===== config.mk =====
export PLATFORM = ihp-sg13g2
export DESIGN_NAME = clb_pair_packer
export DESIGN_NICKNAME = d
export VERILOG_FILES = /design/src/rtl/clb_pkg.sv /design/src/rtl/clb_pair_fifo.sv /design/src/rtl/clb_pair_packer.sv
export SDC_FILE = /design/constraint.sdc
export NUM_CORES = 1
export LEC_CHECK = 0
export ABC_AREA = 0
export BUFFER_PORTS_ARGS = -buffer_cell sg13g2_buf_2
export CORE_ASPECT_RATIO = 1.5
export CORE_MARGIN = 18
export CORE_UTILIZATION = 42
export CTS_BUF_LIST = sg13g2_buf_4 sg13g2_buf_8
export CTS_CLUSTER_DIAMETER = 100
export DETAILED_ROUTE_END_ITERATION = 6
export SYNTH_ARGS = -nofsm -noshare
export SYNTH_HDL_FRONTEND = slang
export SYNTH_SLANG_ARGS = --single-unit

===== constraint.sdc =====
create_clock -name clk -period 7 [get_ports clk]
set_input_delay 1.4 -clock clk [delete_from_list [all_inputs] [get_ports clk]]
set_output_delay 1.4 -clock clk [all_outputs]
set_load 0.005 [all_outputs]

===== src/rtl/clb_pkg.sv =====
// +--------------------------------------------------------------------+
// | clb_pkg: shared types and constants for the CLB pair packer.        |
// | Revision: 1.0                                                       |
// +--------------------------------------------------------------------+
`default_nettype none

package clb_pkg;

   typedef enum logic [0:0] {
      S_EMPTY = 1'b0,
      S_HALF  = 1'b1
   } pack_state_t;

   localparam int CLB_PACK_FIFO_DEPTH = 2;

endpackage

`default_nettype wire


===== src/rtl/clb_pair_fifo.sv =====
// +--------------------------------------------------------------------+
// | clb_pair_fifo: 2-entry head+skid buffer with push/pop/count.        |
// | Revision: 1.0                                                       |
// +--------------------------------------------------------------------+
`default_nettype none

module clb_pair_fifo
   import clb_pkg::*;
#(
   parameter int DW = 64
) (
   input  logic          clk,
   input  logic          rst,
   input  logic          push,
   input  logic          pop,
   input  logic [DW-1:0] din,
   output logic [DW-1:0] head,
   output logic [1:0]    count,
   output logic          vld
);

   localparam logic [1:0] FULL = 2'(CLB_PACK_FIFO_DEPTH);

   logic [DW-1:0] head_q;
   logic [DW-1:0] skid_q;
   logic [1:0]    count_q;
   logic          pop_ok;
   logic          push_ok;

   assign pop_ok  = pop & (count_q != 2'd0);
   assign push_ok = push & ((count_q != FULL) | pop_ok);

   always_ff @(posedge clk or posedge rst) begin
      if (rst) begin
         head_q  <= '0;
         skid_q  <= '0;
         count_q <= 2'd0;
      end else if (push_ok && pop_ok) begin
         // Count unchanged; the older skid entry moves forward first.
         if (count_q == FULL) begin
            head_q <= skid_q;
            skid_q <= din;
         end else begin
            head_q <= din;
         end
      end else if (push_ok) begin
         if (count_q == 2'd0) head_q <= din;
         else                 skid_q <= din;
         count_q <= count_q + 2'd1;
      end else if (pop_ok) begin
         if (count_q == FULL) head_q <= skid_q;
         count_q <= count_q - 2'd1;
      end
   end

   assign head  = head_q;
   assign count = count_q;
   assign vld   = (count_q != 2'd0);

endmodule

`default_nettype wire


===== src/rtl/clb_pair_packer.sv =====
// +--------------------------------------------------------------------+
// | clb_pair_packer: packs word pairs into 2*WIDTH operands, 2-deep buf.|
// | Optional flush port via CLB_PACK_FLUSH_EN.  Revision: 1.0           |
// +--------------------------------------------------------------------+
`default_nettype none

module clb_pair_packer
   import clb_pkg::*;
#(
   parameter int WIDTH = 32,
   parameter int CNTW  = 16
) (
   input  logic               clk,
   input  logic               rst,
   input  logic               en,
   input  logic [WIDTH-1:0]   din,
   input  logic               divld,
   output logic               rdy,
   output logic [2*WIDTH-1:0] dout,
   output logic               dovld,
   input  logic               dsrdy,
`ifdef CLB_PACK_FLUSH_EN
   input  logic               flush,
`endif
   output logic [CNTW-1:0]    pair_cnt
);

   localparam logic [1:0] FULL = 2'(CLB_PACK_FIFO_DEPTH);

   pack_state_t        state;
   pack_state_t        state_nxt;
   logic [WIDTH-1:0]   held;
   logic [CNTW-1:0]    cnt_q;
   logic [1:0]         fifo_count;
   logic               accept;
   logic               pop;
   logic               push;
   logic               load_held;
   logic [2*WIDTH-1:0] push_data;
`ifdef CLB_PACK_FLUSH_EN
   logic               do_flush;
`endif

   // rdy uses the pre-pop count so there is no path from dsrdy to rdy.
   assign rdy    = en & ~rst & ((state == S_EMPTY) | (fifo_count != FULL));
   assign accept = en & divld & rdy;
   assign pop    = en & dovld & dsrdy;

`ifdef CLB_PACK_FLUSH_EN
   assign do_flush = en & flush & (fifo_count != FULL) & ~divld;
`endif

   always_comb begin
      state_nxt = state;
      push      = 1'b0;
      load_held = 1'b0;
      push_data = {din, held};
      case (state)
         S_EMPTY: begin
            if (accept) begin
               load_held = 1'b1;
               state_nxt = S_HALF;
            end
         end
         S_HALF: begin
            if (accept) begin
               push      = 1'b1;
               state_nxt = S_EMPTY;
            end
`ifdef CLB_PACK_FLUSH_EN
            else if (do_flush) begin
               push      = 1'b1;
               push_data = {{WIDTH{1'b0}}, held};
               state_nxt = S_EMPTY;
            end
`endif
         end
         default: state_nxt = S_EMPTY;
      endcase
   end

   always_ff @(posedge clk or posedge rst) begin
      if (rst) begin
         state <= S_EMPTY;
         held  <= '0;
         cnt_q <= '0;
      end else begin
         state <= state_nxt;
         if (load_held) held  <= din;
         if (pop)       cnt_q <= cnt_q + CNTW'(1);
      end
   end

   clb_pair_fifo #(
      .DW (2*WIDTH)
   ) u_fifo (
      .clk   (clk),
      .rst   (rst),
      .push  (push),
      .pop   (pop),
      .din   (push_data),
      .head  (dout),
      .count (fifo_count),
      .vld   (dovld)
   );

   assign pair_cnt = cnt_q;

endmodule

`default_nettype wire

==> insert_results.sql, run 1 <==
INSERT INTO impl_metrics (metric_group, metric, value, unit) VALUES
('outcome', 'run_status', 'finished with violations', ''),
('outcome', 'failing_checks', 'fanout limit', ''),
('floorplan', 'initial_utilization', '0.4293', ''),
('floorplan', 'design.core.area', '33720', 'sq um'),
('critical_path', 'critical_path_required', '5.60', 'ns'),
('pwr', 'pwrdens', '217.3', 'nW/um^2'),
('cells_and_area', 'layout-drive-gt1-share', '0.2437', ''),
('synth', 'synth.cell_area', '14480', 'sq um'),
('clocking', 'maximum_root_to_sink_buffer_count', '3', ''),
('global_routing', 'globalRouteOverflowTotal', '0', ''),
('timing', 'period_share', '0.4589', ''),
('floorplan', 'nWellTaps', '0', ''),
('synth', 'yosysSeqAreaShare', '0.6058', ''),
('floorplan', 'placementRows', '59', ''),
('timing', 'rsz0062_at_grt', 'false', ''),
('timing', 'worst_slew_margin_rel', '0.8407', ''),
('critical_path', 'timing.rr.start', 'state', ''),
('worst_hold_path', 'hold_path_class', 'reg2reg', ''),
('timing', 'timing.final.hold_violations', '0', ''),
('synth', 'synth-seq-cells', '179', ''),
('synth', 'synth_warnings', '1', ''),
('timing', 'drv_fanout', '1', ''),
('critical_path', 'timing.setup.critical_path_class', 'in2out', ''),
('pwr', 'irDropWorstVdd', '2241', 'uV'),
('drt', 'ant_nets', '0', ''),
('critical_path', 'cp_data_arrival_time', '1.81', 'ns'),
('placement', 'postPlaceCellArea', '15110', 'sq um'),
('timing', 'max_slew.worst_pin.slew', '0.3993', 'ns'),
('critical_path', 'critical_path_peak_fanout', '7', ''),
('clocking', 'cts.root.buffer_cell', 'buf_8', ''),
('drt', 'drtPass1Iterations', '4', ''),
('worst_hold_path', 'min_to', 'pair_cnt[15]', ''),
('global_routing', 'maximum_number_of_pins_on_one_net_before_global_route_repair', '17', ''),
('synth', 'synth.distinct_cells', '28', ''),
('clocking', 'holdBufCountCts', '0', ''),
('synth', 'postSynthNetCount', '537', ''),
('placement', 'gp_congestion', '0.5476', ''),
('cells_and_area', 'finish.instance_area', '16330', 'sq um'),
('critical_path', 'worst_setup_path_start_kind', 'input port', ''),
('pwr', 'p_leak', '1208', 'nW'),
('floorplan', 'horiz_die_dim', '187.6', 'microns'),
('timing', 'setup-tns-final', '0', 'ns'),
('placement', 'dp_hpwl', '17.04', 'mm'),
('cells_and_area', 'synthToLayoutAreaGrowth', '12.84', '%'),
('critical_path', 'reg_to_reg_setup_timing_slack', '4.79', 'ns'),
('cells_and_area', 'area.sequential', '8769', 'sq um'),
('cells_and_area', 'finalNetCount', '740', ''),
('clocking', 'cts-buffers-inserted', '49', ''),
('flow_run', 'max-cap-violations', '0', ''),
('critical_path', 'critical_path.reg2reg.endpoint', 'u_fifo.head[0]', ''),
('drt', 'detail_route.drc_violations', '0', ''),
('global_routing', 'grt_antenna_before_repair', '0', ''),
('floorplan', 'die_y', '263.4', 'microns'),
('floorplan', 'boundaryPins', '119', ''),
('synth', 'syn-mean-instance-area', '28.95', 'sq um'),
('global_routing', 'globalRouteTotalUtil', '0.06381', ''),
('critical_path', 'critical_path.endpoint_type', 'output pin', ''),
('clocking', 'insertion_delay', '0.31', 'ns'),
('clocking', 'tritoncts', 'done', ''),
('global_routing', 'via_count_of_the_first_global_routing_pass', '5111', ''),
('cells_and_area', 'num-fill-cells', '1820', ''),
('synth', 'synthCells', '500', ''),
('timing', 'final_setup_fails', '0', ''),
('global_routing', 'grt_first_pass_wirelength', '36.07', 'mm'),
('critical_path', 'timing.reg2reg.worst_path_depth', '7', ''),
('clocking', 'worst_setup_hold_path_clk_slew', '0.03', 'ns'),
('clocking', 'postCtsSetupRepairBufs', '0', ''),
('worst_hold_path', 'hold_path.startpoint', 'pair_cnt[15]', ''),
('floorplan', 'fp.dieArea', '49400', 'sq um'),
('clocking', 'clkSinkCount', '179', ''),
('cells_and_area', 'multi_input_comb_area', '4785', 'sq um');
[cells in the mapped netlist, drive strengths merged]
master | instances | area [sq um]
inv | 6 | 32.66
nor2 | 2 | 18.14
and2 | 1 | 9.072
nand2b | 3 | 27.22
nor3 | 5 | 67.13
a21o | 1 | 12.70
a21oi | 3 | 32.66
nand3 | 5 | 45.36
dfrbpq | 179 | 8769
nor2b | 2 | 21.77
and4 | 1 | 14.52
xor2 | 3 | 43.55
mux2 | 224 | 4064
nand2 | 9 | 65.32
and3 | 1 | 12.70
nor4 | 1 | 21.77
nand4 | 4 | 43.55
o21ai | 6 | 54.43
nand3b | 1 | 12.70
buf | 28 | 889.1
xnor2 | 15 | 217.7
[critical path, stage by stage]
cell and delay [ns]:
buf_2 0.10, nand2b_1 0.10, a21oi_1 0.11, buf_2 0.11
[final cells by class]
cell class | instances | area share
Clock buffer | 49 | 0.07076
Clock inverter | 13 | 0.004332
Inverter | 6 | 0.002000
Multi-Input combinational cell | 287 | 0.2929
Sequential cell | 179 | 0.5369
Timing Repair Buffer | 180 | 0.09309
[sequential cells by signal, summed over array words and instances, names as in the netlist]
name,count
held,32
pair_cnt,16
state,1
u_fifo.count,2
u_fifo.head,64
u_fifo.skid_q,64
[cells by family after synthesis]
logic type	Yosys count	synth area share
buffers and inverters	34	0.06368
xor gates and xnor gates	18	0.01805
AOI/OAI and AO/OA	10	0.006894
muxes	224	0.2808
DFF	179	0.6058
and+or+nand+nor	35	0.02482
[worst max-delay path by stage]
stage | startpoint | end | slack, ns
CTS | en | rdy | 3.79
global route | rst | u_fifo.skid_q[11] | 3.73
global placement | rst | u_fifo.head[0] | 3.59
finish | en | rdy | 3.79
floorplan | rst | held[0] | 2.35
detailed placement | rst | u_fifo.head[2] | 3.55
[power by group]
part           switching [mW]  total, mW  internal [mW]
combinational           0.207      0.613          0.406
sequential              0.155       2.12           1.97
clock                   0.293      0.812          0.518
total                   0.654       3.55           2.89
[layout by cell type, fill, tap and decap left out]
master and n:
nor4_2 1, nand3_1 5, a21oi_1 2, o21ai_1 6
a21oi_2 1, a21o_1 1, inv_1 19, nor2_1 1
and4_1 1, buf_1 62, buf_8 49, xnor2_1 15
and2_1 1, nor2b_2 1, nor3_1 2, nor2b_1 1
nand4_1 4, nand2b_1 3, and3_1 1, xor2_1 3
nand2_1 9, mux2_1 224, nor3_2 3, nor2_2 1
buf_2 118, dfrbpq_1 179, nand3b_1 1
[stage by stage]
stage / total power, mW / setup WS [ns] / utilization
floorplan: 2.557 / 2.352 / -
global placement: 2.743 / 3.593 / 0.4480
detailed placement: 2.766 / 3.551 / 0.4480
CTS: 3.585 / 3.795 / 0.4844
global route: 3.710 / 3.733 / 0.4844
finish: 3.549 / 3.788 / 0.4844
[routing by layer]
layer | GRT usage | vias up | wire length [microns]
Metal1 | - | 2348 | -
Metal3 | 0.09764 | 20 | 9902
Metal5 | 0 | - | 2
Metal2 | 0.1658 | 2039 | 12610
Metal4 | 0 | 2 | 194
No activity file was read; power rests on OpenSTA's default activity.
==> run 2, diff against run 1 <==
Settings changed: PLACE_DENSITY set to 0.66.
Clock period 7 ns to 2.6 ns, I/O delays scaled along.
==> insert_results.sql, run 2 (same netlist as run 1, synthesis figures left out) <==
INSERT INTO impl_metrics (metric_group, metric, value, unit) VALUES
('cells_and_area', 'finish.instance_area', '16490', 'sq um'),
('clocking', 'h-tree-depth', '5', ''),
('floorplan', 'initial_utilization', '0.4293', ''),
('floorplan', 'horiz_die_dim', '187.6', 'microns'),
('floorplan', 'nWellTaps', '0', ''),
('placement', 'preCtsSetupSlack', '0.4314', 'ns'),
('global_routing', 'via_count_of_the_first_global_routing_pass', '5093', ''),
('pwr', 'p_leak', '1196', 'nW'),
('timing', 'max_slew.worst_pin.slew', '0.4821', 'ns'),
('critical_path', 'crit_path_top_delay_cell', 'nand3b_1', ''),
('cells_and_area', 'multi_input_comb_area', '4785', 'sq um'),
('drt', 'drtPass1Iterations', '4', ''),
('clocking', 'post_cts_resized', '0', ''),
('cells_and_area', 'layoutNonFillerInstCount', '723', ''),
('drt', 'detail_route.wirelength.metal2', '13.24', 'mm'),
('floorplan', 'die_y', '263.4', 'microns'),
('clocking', 'clkSinkCount', '179', ''),
('clocking', 'maximum_root_to_sink_buffer_count', '3', ''),
('cells_and_area', 'finalNetCount', '749', ''),
('cells_and_area', 'layout.cells.most_common_list', 'mux2_1, dfrbpq_1, buf_2', ''),
('drt', 'route.detailed.vias_per_inst', '6.205', ''),
('placement', 'placement.io_buffers', '118', ''),
('placement', 'gp_congestion', '0.5285', ''),
('cells_and_area', 'layout_commonest_cell', 'mux2_1', ''),
('clocking', 'cts.root.buffer_cell', 'buf_8', ''),
('cells_and_area', 'area.sequential', '8769', 'sq um'),
('critical_path', 'critical_path_peak_fanout', '8', ''),
('critical_path', 'cp_data_arrival_time', '2.03', 'ns'),
('timing', 'final_period_minus_worst_setup_slack', '1.850', 'ns'),
('global_routing', 'grt_antenna_before_repair', '0', ''),
('placement', 'post-place-cells', '661', ''),
('clocking', 'postCtsSetupRepairBufs', '0', ''),
('pwr', 'post-layout-total-power', '9.613', 'mW'),
('timing', 'final_setup_fails', '0', ''),
('floorplan', 'boundaryPins', '119', ''),
('critical_path', 'worst_setup_path_start_kind', 'input port', ''),
('timing', 'drv_slew', '0', ''),
('timing', 'achievable-frequency', '0.5407', 'GHz'),
('drt', 'totalWireLength', '23.37', 'mm'),
('timing', 'drv_fanout', '1', ''),
('cells_and_area', 'num_antenna_cells', '0', ''),
('global_routing', 'globalRouteTotalUtil', '0.06416', ''),
('clocking', 'insertion_delay', '0.31', 'ns'),
('clocking', 'tritoncts', 'done', ''),
('flow_run', 'max-cap-violations', '0', ''),
('cells_and_area', 'synthToLayoutAreaGrowth', '13.91', '%'),
('drt', 'wl_per_cell', '32.33', 'microns'),
('global_routing', 'globalRouteOverflowTotal', '0', ''),
('drt', 'detailedRoute.firstIterationViolations', '168', ''),
('pwr', 'irDropWorstVdd', '3929', 'uV'),
('global_routing', 'maximum_number_of_pins_on_one_net_before_global_route_repair', '17', ''),
('placement', 'dp_hpwl', '17.67', 'mm'),
('pwr', 'pwrdens', '583.0', 'nW/um^2'),
('floorplan', 'design.core.area', '33720', 'sq um'),
('global_routing', 'grt_first_pass_wirelength', '36.37', 'mm'),
('timing', 'worst_slack', '0.7505', 'ns'),
('floorplan', 'placementRows', '59', ''),
('drt', 'wl_metal3', '10.04', 'mm'),
('timing', 'setup-tns-final', '0', 'ns'),
('timing', 'rsz0062_at_grt', 'false', ''),
('drt', 'wl_metal4', '91', 'microns'),
('critical_path', 'critical_path.max_stage_delay', '0.35', 'ns'),
('timing', 'worst_slew_margin_rel', '0.8077', ''),
('outcome', 'run_status', 'finished with violations', ''),
('clocking', 'cts-buffers-inserted', '49', ''),
('timing', 'hold_slack', '0.2920', 'ns'),
('critical_path', 'critical_path_required', '2.79', 'ns'),
('drt', 'ant_nets', '0', ''),
('clocking', 'holdBufCountCts', '0', ''),
('placement', 'postPlaceCellArea', '15260', 'sq um'),
('critical_path', 'cp_top_family', 'buffers and inverters', ''),
('critical_path', 'critical_path.endpoint_type', 'flip-flop', ''),
('outcome', 'failing_checks', 'fanout limit', ''),
('drt', 'detail_route.drc_violations', '0', ''),
('timing', 'finClkSkew', '0.006073', 'ns'),
('clocking', 'worst_setup_hold_path_clk_slew', '0.03', 'ns'),
('critical_path', 'timing.setup.critical_path_class', 'in2reg', ''),
('critical_path', 'critical_path.cell_chain', 'buf_2 -> nand3b_1 -> nor3_2 -> buf_1 -> buf_1 -> mux2_1 -> mux2_1', ''),
('critical_path', 'worst-path-buf-inv', '3', ''),
('timing', 'period_share', '0.7114', ''),
('floorplan', 'fp.dieArea', '49400', 'sq um'),
('worst_hold_path', 'hold_path_class', 'reg2reg', ''),
('cells_and_area', 'layout-drive-gt1-share', '0.2600', ''),
('cells_and_area', 'utilization', '0.4890', ''),
('cells_and_area', 'num-fill-cells', '1826', ''),
('timing', 'timing.final.hold_violations', '0', ''),
('drt', 'detailed_route_via_count', '4486', '');
==> run 2: worst paths after layout <==
check / slack (ns) / end / startpoint / cells past startpoint
max in group asynchronous: 1.36 / u_fifo.head[18] / rst / 5
setup / recovery: 0.75 / u_fifo.head[36] / rst / 7
hold reg to reg: 0.29 / pair_cnt[8] / pair_cnt[8] / 1
min in group asynchronous: 0.51 / u_fifo.head[32] / rst / 2
hold / removal: 0.29 / pair_cnt[8] / pair_cnt[8] / 1
setup reg to reg: 0.81 / u_fifo.head[36] / state / 6
==> run 2: cell type report <==
class,count,share of cell area
multi-input cells,287,0.2902
clock inverters,13,0.004291
inverters,6,0.002091
repair buffers,189,0.1016
flip-flops and latches,179,0.5318
clock buffers,49,0.07009
==> run 2: report_power, final <==
part,internal (mW),switching [mW]
sequential,5.30,0.436
combinational,1.11,0.558
clock,1.39,0.805
total,7.81,1.80
==> run 2: metal layers <==
layer   GRT usage  vias to the layer above  share of wire
Metal2     0.1663                     2097           0.57
Metal4          0                        0         0.0039
Metal5          0                        -              0
Metal3    0.09854                       20           0.43
Metal1          -                     2369              -
==> run 3, diff against run 2 <==
Settings changed: PLACE_DENSITY 0.66 to unset.
Clock period 2.6 ns to 1.9 ns, I/O delays scaled along.
==> insert_results.sql, run 3 (same netlist as run 1, synthesis figures left out) <==
INSERT INTO impl_metrics (metric_group, metric, value, unit) VALUES
('placement', 'placement.io_buffers', '118', ''),
('global_routing', 'grt_antenna_before_repair', '0', ''),
('global_routing', 'via_count_of_the_first_global_routing_pass', '5185', ''),
('floorplan', 'die_y', '263.4', 'microns'),
('clocking', 'worst_setup_hold_path_clk_slew', '0.03', 'ns'),
('timing', 'worst_slew_margin_rel', '0.8461', ''),
('pwr', 'p_leak', '1192', 'nW'),
('timing', 'final_setup_fails', '0', ''),
('drt', 'detail_route.drc_violations', '0', ''),
('floorplan', 'boundaryPins', '119', ''),
('critical_path', 'worst_setup_path_start_kind', 'flip-flop', ''),
('global_routing', 'globalRouteOverflowTotal', '0', ''),
('floorplan', 'nWellTaps', '0', ''),
('clocking', 'h-tree-depth', '5', ''),
('clocking', 'tritoncts', 'done', ''),
('drt', 'drtPass1Iterations', '4', ''),
('clocking', 'cts-buffers-inserted', '49', ''),
('critical_path', 'timing.critical_path.mode_cell', 'mux2_1', ''),
('critical_path', 'timing.setup.critical_path_class', 'reg2reg', ''),
('clocking', 'cts.root.buffer_cell', 'buf_8', ''),
('floorplan', 'initial_utilization', '0.4293', ''),
('cells_and_area', 'layout_commonest_cell', 'mux2_1', ''),
('clocking', 'maximum_root_to_sink_buffer_count', '3', ''),
('global_routing', 'grt_first_pass_wirelength', '37.30', 'mm'),
('critical_path', 'crit_path_top_delay_cell', 'nand3b_1', ''),
('critical_path', 'critical_path_required', '2.08', 'ns'),
('cells_and_area', 'layout-drive-gt1-share', '0.2668', ''),
('timing', 'finClkSkew', '0.007142', 'ns'),
('cells_and_area', 'synthToLayoutAreaGrowth', '14.25', '%'),
('cells_and_area', 'layoutNonFillerInstCount', '731', ''),
('worst_hold_path', 'hold_path_class', 'in2reg', ''),
('drt', 'totalWireLength', '23.64', 'mm'),
('floorplan', 'horiz_die_dim', '187.6', 'microns'),
('drt', 'route.detailed.vias_per_inst', '6.160', ''),
('drt', 'ant_nets', '0', ''),
('floorplan', 'placementRows', '59', ''),
('outcome', 'run_status', 'finished with violations', ''),
('clocking', 'post_cts_resized', '0', ''),
('critical_path', 'critical_path.max_stage_delay', '0.29', 'ns'),
('flow_run', 'max-cap-violations', '0', ''),
('clocking', 'holdBufCountCts', '0', ''),
('placement', 'gp_congestion', '0.5472', ''),
('clocking', 'postCtsSetupRepairBufs', '0', ''),
('pwr', 'post-layout-total-power', '13.12', 'mW'),
('pwr', 'irDropWorstVdd', '4024', 'uV'),
('clocking', 'insertion_delay', '0.31', 'ns'),
('cells_and_area', 'layout.cells.most_common_list', 'mux2_1, dfrbpq_1, buf_2', ''),
('global_routing', 'globalRouteTotalUtil', '0.06597', ''),
('drt', 'wl_per_cell', '32.34', 'microns'),
('critical_path', 'critical_path.endpoint_type', 'flip-flop', ''),
('placement', 'dp_hpwl', '17.73', 'mm'),
('floorplan', 'design.core.area', '33720', 'sq um'),
('clocking', 'clkSinkCount', '179', ''),
('critical_path', 'critical_path_peak_fanout', '8', ''),
('drt', 'detailedRoute.firstIterationViolations', '182', ''),
('timing', 'rsz0062_at_grt', 'false', ''),
('critical_path', 'critical_path.cell_chain', 'nand3b_1 -> nor3_2 -> buf_8 -> buf_1 -> buf_2 -> mux2_1 -> mux2_1', ''),
('cells_and_area', 'num_antenna_cells', '0', ''),
('outcome', 'failing_checks', 'fanout limit', ''),
('timing', 'max_slew.worst_pin.slew', '0.3860', 'ns'),
('cells_and_area', 'utilization', '0.4904', ''),
('placement', 'post-place-cells', '669', ''),
('critical_path', 'cp_data_arrival_time', '1.71', 'ns'),
('timing', 'setup-tns-final', '0', 'ns'),
('timing', 'timing.final.hold_violations', '0', ''),
('timing', 'final_period_minus_worst_setup_slack', '1.524', 'ns'),
('drt', 'detailed_route_via_count', '4503', ''),
('cells_and_area', 'finalNetCount', '757', ''),
('pwr', 'pwrdens', '793.1', 'nW/um^2'),
('timing', 'achievable-frequency', '0.6561', 'GHz'),
('timing', 'hold_slack', '0.2692', 'ns'),
('timing', 'drv_fanout', '1', ''),
('global_routing', 'maximum_number_of_pins_on_one_net_before_global_route_repair', '17', ''),
('timing', 'drv_slew', '0', ''),
('floorplan', 'fp.dieArea', '49400', 'sq um'),
('timing', 'period_share', '0.8022', '');
run 3: layer usage:
| layer | wire length (microns) | track usage | up-vias |
|---|---|---|---|
| Metal1 | - | - | 2390 |
| Metal2 | 13320 | 0.1699 | 2093 |
| Metal3 | 10270 | 0.1021 | 20 |
| Metal4 | 49 | 0 | 0 |
| Metal5 | 0 | 0 | - |
run 3: layout make-up:
cell class	instances	area [sq um]
clock buffer	49	1156
clock inverter	13	70.76
fill	1833	17180
inverter	6	38.10
multi-input combinational	287	4785
sequential	179	8769
timing repair buffer	197	1720
run 3: worst paths after layout:
kind	start	to	slack, ns	cells after the start
worst max-delay path	state	u_fifo.head[44]	0.38	7
worst min-delay path	divld	state	0.27	3
worst max register to register	state	u_fifo.head[44]	0.38	7
worst min register to register	pair_cnt[15]	pair_cnt[15]	0.29	1
max in group asynchronous	rst	u_fifo.head[17]	1.02	5
min in group asynchronous	rst	u_fifo.head[58]	0.48	3
run 3: worst max-delay path, delay by kind of cell, from the launching register on:
kind | cells | cell delay [ns]
flip-flops | 1 | 0.22
multiplexers | 2 | 0.30
buffers and inverters | 3 | 0.44
AND/OR/NAND/NOR | 2 | 0.44
run 3: metrics by stage:
step / setup WS [ns] / area, sq um
floorplan: 0.5284 / 14480
global placement: 0.1973 / 15310
detailed placement: 0.1371 / 15310
CTS: 0.3789 / 16540
global route: 0.2621 / 16540
finish: 0.3759 / 16540
run 3: power by group:
part           internal (mW)  switching [mW]
clock                   1.91            1.08
sequential              7.26           0.600
combinational           1.52           0.749
